File: config.mk
export PLATFORM = ihp-sg13g2
export DESIGN_NAME = regfile_wr_arbiter
export DESIGN_NICKNAME = d
export VERILOG_FILES = /design/src/rtl/regfile_wr_arbiter.sv
export SDC_FILE = /design/constraint.sdc
export NUM_CORES = 1
export LEC_CHECK = 0
export BUFFER_PORTS_ARGS = -buffer_cell sg13g2_buf_2
export CORE_MARGIN = 25
export CORE_UTILIZATION = 45
export DETAILED_ROUTE_END_ITERATION = 10
export GPL_TIMING_DRIVEN = 0
export PLACE_DENSITY_LB_ADDON = 0.25
export SETUP_SLACK_MARGIN = 0.2
export SLEW_MARGIN = 20
export SYNTH_ARGS = -nofsm -noshare
export SYNTH_HDL_FRONTEND = slang
export SYNTH_SLANG_ARGS = --single-unit
File: constraint.sdc
create_clock -name clk -period 1.4 [get_ports clk]
set_clock_uncertainty 0.1 [all_clocks]
set_input_delay 0.14 -clock clk [delete_from_list [all_inputs] [get_ports clk]]
set_output_delay 0.14 -clock clk [all_outputs]
set_load 0.01 [all_outputs]
File: src/rtl/regfile_wr_arbiter.sv
`default_nettype none
// ============================================================================
// Module   : regfile_wr_arbiter
// Purpose  : Shares the register file's single write port between two
//            writeback sources (A = ALU path, B = load/multiply path).
//            Round-robin arbitration on ties, zero-latency valid/grant
//            handshake, stall input, register-0 write suppression and a
//            saturating commit counter. The write port is driven from a
//            registered output stage feeding the 5-to-32 write decoder.
// Ports    : clk, rst_n (sync, active-low), stall
//            a_req/a_addr/a_data -> a_gnt   requester A
//            b_req/b_addr/b_data -> b_gnt   requester B
//            wr_en/wr_addr/wr_data          registered write port
//            commit_cnt                     saturating count of writes
// Revision : 1.0 - initial release
// ============================================================================
module regfile_wr_arbiter #(
    parameter int CNT_W = 16
) (
    input  logic             clk,
    input  logic             rst_n,
    input  logic             stall,
    input  logic             a_req,
    input  logic [0:4]       a_addr,
    input  logic [0:31]      a_data,
    output logic             a_gnt,
    input  logic             b_req,
    input  logic [0:4]       b_addr,
    input  logic [0:31]      b_data,
    output logic             b_gnt,
    output logic             wr_en,
    output logic [0:4]       wr_addr,
    output logic [0:31]      wr_data,
    output logic [0:CNT_W-1] commit_cnt
);

    // Encoding of the "last winner" bit.
    localparam logic c_LAST_A = 1'b0;
    localparam logic c_LAST_B = 1'b1;

    localparam logic [0:CNT_W-1] c_CNT_ONE = {{(CNT_W-1){1'b0}}, 1'b1};

    logic             r_last;
    logic             r_wr_en;
    logic [0:4]       r_wr_addr;
    logic [0:31]      r_wr_data;
    logic [0:CNT_W-1] r_commit_cnt;

    logic             w_arb_ok;
    logic             w_a_gnt;
    logic             w_b_gnt;
    logic [0:4]       w_sel_addr;
    logic [0:31]      w_sel_data;
    logic             w_wr_load;
    logic             w_cnt_sat;

    // Reset is folded into the grant so a requester never sees a grant
    // on an edge that discards its write.
    assign w_arb_ok = rst_n & ~stall;

    // On a tie the requester that did not win last time is granted.
    assign w_a_gnt = w_arb_ok & a_req & (~b_req | (r_last == c_LAST_B));
    assign w_b_gnt = w_arb_ok & b_req & (~a_req | (r_last == c_LAST_A));

    assign w_sel_addr = w_a_gnt ? a_addr : b_addr;
    assign w_sel_data = w_a_gnt ? a_data : b_data;

    // A grant targeting $zero completes the handshake but performs no write.
    assign w_wr_load = (w_a_gnt | w_b_gnt) & (|w_sel_addr);
    assign w_cnt_sat = &r_commit_cnt;

    always_ff @(posedge clk) begin
        if (!rst_n) begin
            r_last       <= c_LAST_B;
            r_wr_en      <= 1'b0;
            r_wr_addr    <= '0;
            r_wr_data    <= '0;
            r_commit_cnt <= '0;
        end else begin
            if (w_a_gnt) begin
                r_last <= c_LAST_A;
            end else if (w_b_gnt) begin
                r_last <= c_LAST_B;
            end

            r_wr_en <= w_wr_load;

            // Address/data hold unless a real write is loaded.
            if (w_wr_load) begin
                r_wr_addr <= w_sel_addr;
                r_wr_data <= w_sel_data;
            end

            if (w_wr_load && !w_cnt_sat) begin
                r_commit_cnt <= r_commit_cnt + c_CNT_ONE;
            end
        end
    end

    assign a_gnt      = w_a_gnt;
    assign b_gnt      = w_b_gnt;
    assign wr_en      = r_wr_en;
    assign wr_addr    = r_wr_addr;
    assign wr_data    = r_wr_data;
    assign commit_cnt = r_commit_cnt;

endmodule
`default_nettype wire

==> results of run 1 <==
## cell usage in the layout (no fill, tap or decap), drive strengths merged
cell type | Yosys | layout
a21oi | 51 | 51
a221oi | 3 | 3
a22oi | 4 | 4
and2 | 11 | 11
and3 | 3 | 3
and4 | 5 | 5
buf | 25 | 230
dfrbpq | 55 | 55
inv | 11 | 12
mux2 | 39 | 39
nand2 | 78 | 78
nand3 | 8 | 8
nand3b | 2 | 2
nand4 | 9 | 9
nor2 | 10 | 10
nor2b | 2 | 2
nor3 | 4 | 4
nor4 | 2 | 2
o21ai | 12 | 12
or2 | 2 | 2
or3 | 1 | 1
or4 | 1 | 1
tiehi | 1 | 55
## critical path: cells and delay by family (launching register included)
kind | cells | cell delay [ns]
AOI/OAI and AO/OA | 2 | 0.14
buffers and inverters | 5 | 0.37
DFF | 1 | 0.21
and+or+nand+nor | 3 | 0.39
## layout make-up
type	count	share of cell area, %
inverters	11	0.8897
repair buffers	190	23.57
plain buffers	25	5.442
multi-input cells	247	32.53
tie cells	55	4.552
clock buffers	15	1.986
clock inverters	1	0.06207
flip-flops and latches	55	30.97
## metrics by stage
| stage | hold slack (ns) | power [mW] |
|---|---|---|
| 6_report | 0.04626 | 3.426 |
| 5_1_grt | 0.03088 | 3.534 |
| 4_1_cts | 0.03941 | 3.339 |
| 2_1_floorplan | 0.1847 | 2.440 |
| 3_5_place_dp | 0.1856 | 2.632 |
| 3_3_place_gp | 0.1812 | 2.603 |
## power breakdown
| group | total (mW) | switching, mW | internal, mW |
|---|---|---|---|
| combinational | 0.551 | 0.243 | 0.307 |
| sequential | 2.22 | 0.0269 | 2.20 |
| clock | 0.653 | 0.365 | 0.288 |
| total | 3.43 | 0.635 | 2.79 |
## cells by family (layout without fill, tap and decap cells)
group	count (synthesis)	count (layout)	share of synthesized area [%]
simple gates	138	138	21.14
compound gates	70	70	11.98
mux	39	39	12.67
buf+inv	36	242	5.846
other cells	1	55	0.1299
flops	55	55	48.23
## routing by layer
layer / GRT usage (%) / routed length, um / share of wire, %
Metal4: 0.2082 / 708 / 4.4
Metal2: 20.04 / 8745 / 55
Metal3: 11.78 / 6468 / 41
Metal5: 0 / 16 / 0.10
## worst max-delay path by stage
stage | endpoint | slack, ns | cells after the start
6_report | commit_cnt[14]$_SDFFE_PN0P_ | 0.04 | 10
5_1_grt | commit_cnt[14]$_SDFFE_PN0P_ | 0.02 | 10
4_1_cts | commit_cnt[8]$_SDFFE_PN0P_ | 0.07 | 8
3_5_place_dp | wr_addr[2]$_SDFFE_PN0P_ | -0.38 | 12
3_3_place_gp | wr_data[4]$_SDFFE_PN0P_ | 0.05 | 8
2_1_floorplan | commit_cnt[8]$_SDFFE_PN0P_ | 0.16 | 7
## registers in the layout, summed over array words and instances (netlist names)
signal	cells
wr_en	1
commit_cnt	16
r_last	1
wr_addr	5
wr_data	32
## timing repair
item	in CTS	in global routing
hold endpoints to repair	0	0
setup buffers	22	13
pin swaps	19	34
endpoints found under the setup margin	54	52
gates resized for setup	72	81
hold buffers	0	0
==> results.toml, run 1 <==
[outcome]
status = "finished, final reports clean"

[synthesis]
yosysWarningCount = 1
ys.flop_type = "dfrbpq_1"
ys_seq_elements = 55
synth.top_cells.by_count = "77 x nand2_1, 55 x dfrbpq_1, 49 x a21oi_1, 39 x mux2_1, 12 x o21ai_1"
synth_seq_area_share_pct = 48.23
netlist_area_sq_um = 5587
synth_area_leader_cell = "dfrbpq_1"
synthCells = 339
avgSynthCellArea_sq_um = 16.48
synth_top_area_share_pct = 48.23
ys_types = 30
yosys-top-cells-area = "dfrbpq_1 48%, mux2_1 13%, nand2_1 10%"
yosysMostFrequentCell = "nand2_1"

[clock_network]
path_clk_slew_ns = 0.06
cts_tree = "done"
cts_buffers = 9
clockRootBuffer = "buf_4"
htree_levels = 3
cts.sinks = 55
ctsLongestPathBuffers = 2
clkLatencyLatePin_ns = 0.24

[place]
dpl_cell_area_sq_um = 7383
hpwl_um = 12460
gp_congestion = 0.5753
io_buffer_count = 133
dpl_worst_slack_ns = -0.3762
placed_cells_incl_taps = 548

[route]
routed-via-count = 3238
drcViolationCount = 0
ant_nets = 0
post_drt_wl_per_cell_um = 26.61
first_pass_iters = 4
drtIter0Drc = 190
via_per_inst = 5.406
wirelength_um = 15940

[hold_path]
worstHoldPathType = "primary input to register"
hold_depth = 3
min_to = "wr_addr[1]$_SDFFE_PN0P_"
min-delay-start = "b_addr[1]"

[layout]
multiInputGateArea_sq_um = 2852
diodes = 0
register_area_sq_um = 2716
nNetsFinal = 673
layout.cell_area.non_filler_sq_um = 8769
area_growth_pct = 56.97
post-route-util_pct = 72.15
fillCellCount = 580
fin_cells = 599
drive_gt1_share_pct = 46.08

[grt]
grt_max_degree = 9
track_usage_pct = 7.767
antenna_found_initial = 0
grt_pass1_vias = 3191
overflow = 0
grt_pass1_wl_um = 22490

[floorplan]
dieArea_sq_um = 26060
core_sq_um = 12150
io_pins = 135
taps = 0
rows = 29
initial_core_util_pct = 45.96
die_x_um = 161.4
chipHeight_um = 161.4

[critical_path]
startpoint_type = "register"
regToRegSetupSlack_ns = 0.04
cp_data_required_time_ns = 1.39
regToRegEndpoint = "commit_cnt[14]$_SDFFE_PN0P_"
path_common_cell = "buf_8"
worst-setup-path-type = "register to register"
cp.arrival_ns = 1.35
ff2ff_path_depth = 10
slowest_delay_ns = 0.21
crit_path_start = "commit_cnt[15]$_SDFFE_PN0P_"
critPathSlowestCell = "dfrbpq_2"
end_kind = "register"
critPathMaxFanout = 8
cp_cell_sequence = "buf_8 -> and4_1 -> buf_8 -> and4_1 -> buf_2 -> buf_8 -> buf_1 -> and3_1 -> a221oi_1 -> o21ai_1"
r2r_start = "commit_cnt[15]$_SDFFE_PN0P_"

[timing]
period_share_pct = 96.97
maxSlewHeadroom_pct = 90.15
min_period_ns = 1.358
fmax_mhz = 736.6
setup_ws_ns = 0.04238
drv_fanout = 0
rsz0062_at_grt = "true"
fin_setup_tns_ns = 0
final_max_slew_viol_count = 0
setup_viol = 0
worst_pin_slew_ns = 0.2470
hold_viol = 0

[power]
power.density_nw_per_um2 = 390.7
p_leak_nw = 278.0
peakVddDrop_mv = 17.78

[job]
drv_cap = 0
(Power assumes the default switching activity.)
==> run 2: changes to the inputs <==
- MAX_ROUTING_LAYER: unset -> Metal4
==> results.toml, run 2 (synthesis results as in run 1) <==
[place]
hpwl_um = 12460
io_buffer_count = 133
gp_congestion = 0.7189

[power]
power.density_nw_per_um2 = 390.3
p_leak_nw = 278.1
power.total_mw = 3.424
peakVddDrop_mv = 17.68

[critical_path]
critPathMaxFanout = 8
critPathSlowestCell = "dfrbpq_2"
critPathBufInv = 5
cp_cell_sequence = "buf_8 -> and4_1 -> buf_8 -> and4_1 -> buf_2 -> buf_8 -> buf_1 -> and3_1 -> a221oi_1 -> o21ai_1"
cp.arrival_ns = 1.35
cp_data_required_time_ns = 1.39
path_depth = 10
worst-setup-path-type = "register to register"
crit_family = "simple AND/OR/NAND/NOR gates"
path_common_cell = "buf_8"
end_kind = "register"
startpoint_type = "register"
ff2ff_path_depth = 10
slowest_delay_ns = 0.21

[timing]
hold_viol = 0
drv_fanout = 0
fin_setup_tns_ns = 0
fmax_mhz = 736.4
rsz0062_at_grt = "true"
final_max_slew_viol_count = 0
setup_viol = 0
worst_pin_slew_ns = 0.2459
period_share_pct = 97.00
holdWs_ns = 0.04664
maxSlewHeadroom_pct = 90.19
min_period_ns = 1.358

[route]
routed-via-count = 3178
first_pass_iters = 4
post_drt_wl_per_cell_um = 26.57
wirelength_um = 15910
drtIter0Drc = 191
ant_nets = 0
via_per_inst = 5.306
drcViolationCount = 0

[floorplan]
taps = 0
dieArea_sq_um = 26060
die_x_um = 161.4
core_sq_um = 12150
rows = 29
initial_core_util_pct = 45.96
io_pins = 135
chipHeight_um = 161.4

[clock_network]
htree_levels = 3
cts_tree = "done"
postCtsHoldBufs = 0
path_clk_slew_ns = 0.06
clkLatencyLatePin_ns = 0.24
ctsLongestPathBuffers = 2
clockRootBuffer = "buf_4"
cts_buffers = 9
cts.sinks = 55

[layout]
fillCellCount = 579
post-route-util_pct = 72.18
largest_reg_flops = 32
multiInputGateArea_sq_um = 2856
nNetsFinal = 673
layout_commonest_cell = "buf_2"
final_cell_mix = "149 x buf_2, 55 x tiehi, 43 x dfrbpq_1"
drive_gt1_share_pct = 46.24
register_area_sq_um = 2716
diodes = 0
area_growth_pct = 57.03

[grt]
grt_pass1_vias = 3235
grt_util_metal3_pct = 11.80
track_usage_pct = 10.76
grt.busiest_layer = "Metal2"
grt.metal2_usage_pct = 19.85
overflow = 0
antenna_found_initial = 0
grt_use_metal4_pct = 0.3297
grt_max_degree = 9
grt_pass1_wl_um = 22530

[hold_path]
hold_depth = 3
worstHoldPathType = "primary input to register"

[job]
drv_cap = 0

[outcome]
status = "finished, final reports clean"
==> run 2: cell count changes in the layout (fill, tap and decap cells not counted) <==
cell | before | now
nand2_2 | 37 | 38
nand2_1 | 41 | 40
==> run 2: path summary, 6_finish.rpt <==
path              slack, ns                         from                     endpoint
setup / recovery       0.04  commit_cnt[15]$_SDFFE_PN0P_  commit_cnt[14]$_SDFFE_PN0P_
hold reg to reg        0.20      wr_data[4]$_SDFFE_PN0P_      wr_data[4]$_SDFFE_PN0P_
hold / removal         0.05                    b_addr[1]      wr_addr[1]$_SDFFE_PN0P_
setup reg to reg       0.04  commit_cnt[15]$_SDFFE_PN0P_  commit_cnt[14]$_SDFFE_PN0P_
==> run 2: where the power goes <==
group	switching [mW]	internal, mW
Sequential	0.0271	2.20
Combinational	0.243	0.307
Clock	0.362	0.288
Total	0.633	2.79
==> run 2: layout make-up <==
class	count	share of cell area, %
Multi-Input combinational cell	247	32.55
Clock buffer	15	1.986
Sequential cell	55	30.96
Buffer	25	5.440
Inverter	11	0.8893
Timing Repair Buffer	190	23.56
Clock inverter	1	0.06205
Tie cell	55	4.550
==> run 2: tightest hold or removal path, delay by kind of cell <==
| kind | cells | cell delay, ns |
|---|---|---|
| buffers and inverters | 1 | 0.06 |
| AOI/OAI and AO/OA | 2 | 0.14 |
==> run 2: timing repair <==
item | in CTS | in global routing
pin swaps | 19 | 36
resized for setup | 72 | 82
setup buffers | 22 | 13
endpoints found under the setup margin | 54 | 52
==> run 2: metrics by stage <==
stage / instances / instance area [sq um] / setup WS, ns
detailed placement: 548 / 7383 / -0.3762
finish: 599 / 8773 / 0.04196
global placement: 526 / 7223 / 0.05344
floorplan: 393 / 6017 / 0.1626
global route: 599 / 8773 / 0.01661
CTS: 586 / 8158 / 0.07237
==> run 2: per-layer routing <==
metal | wire length [um] | vias to the layer above | share of wire [%]
Metal2 | 8532 | 1370 | 54
Metal3 | 6489 | 131 | 41
Metal1 | - | 1677 | -
Metal5 | 0 | - | 0
Metal4 | 890 | 0 | 5.6
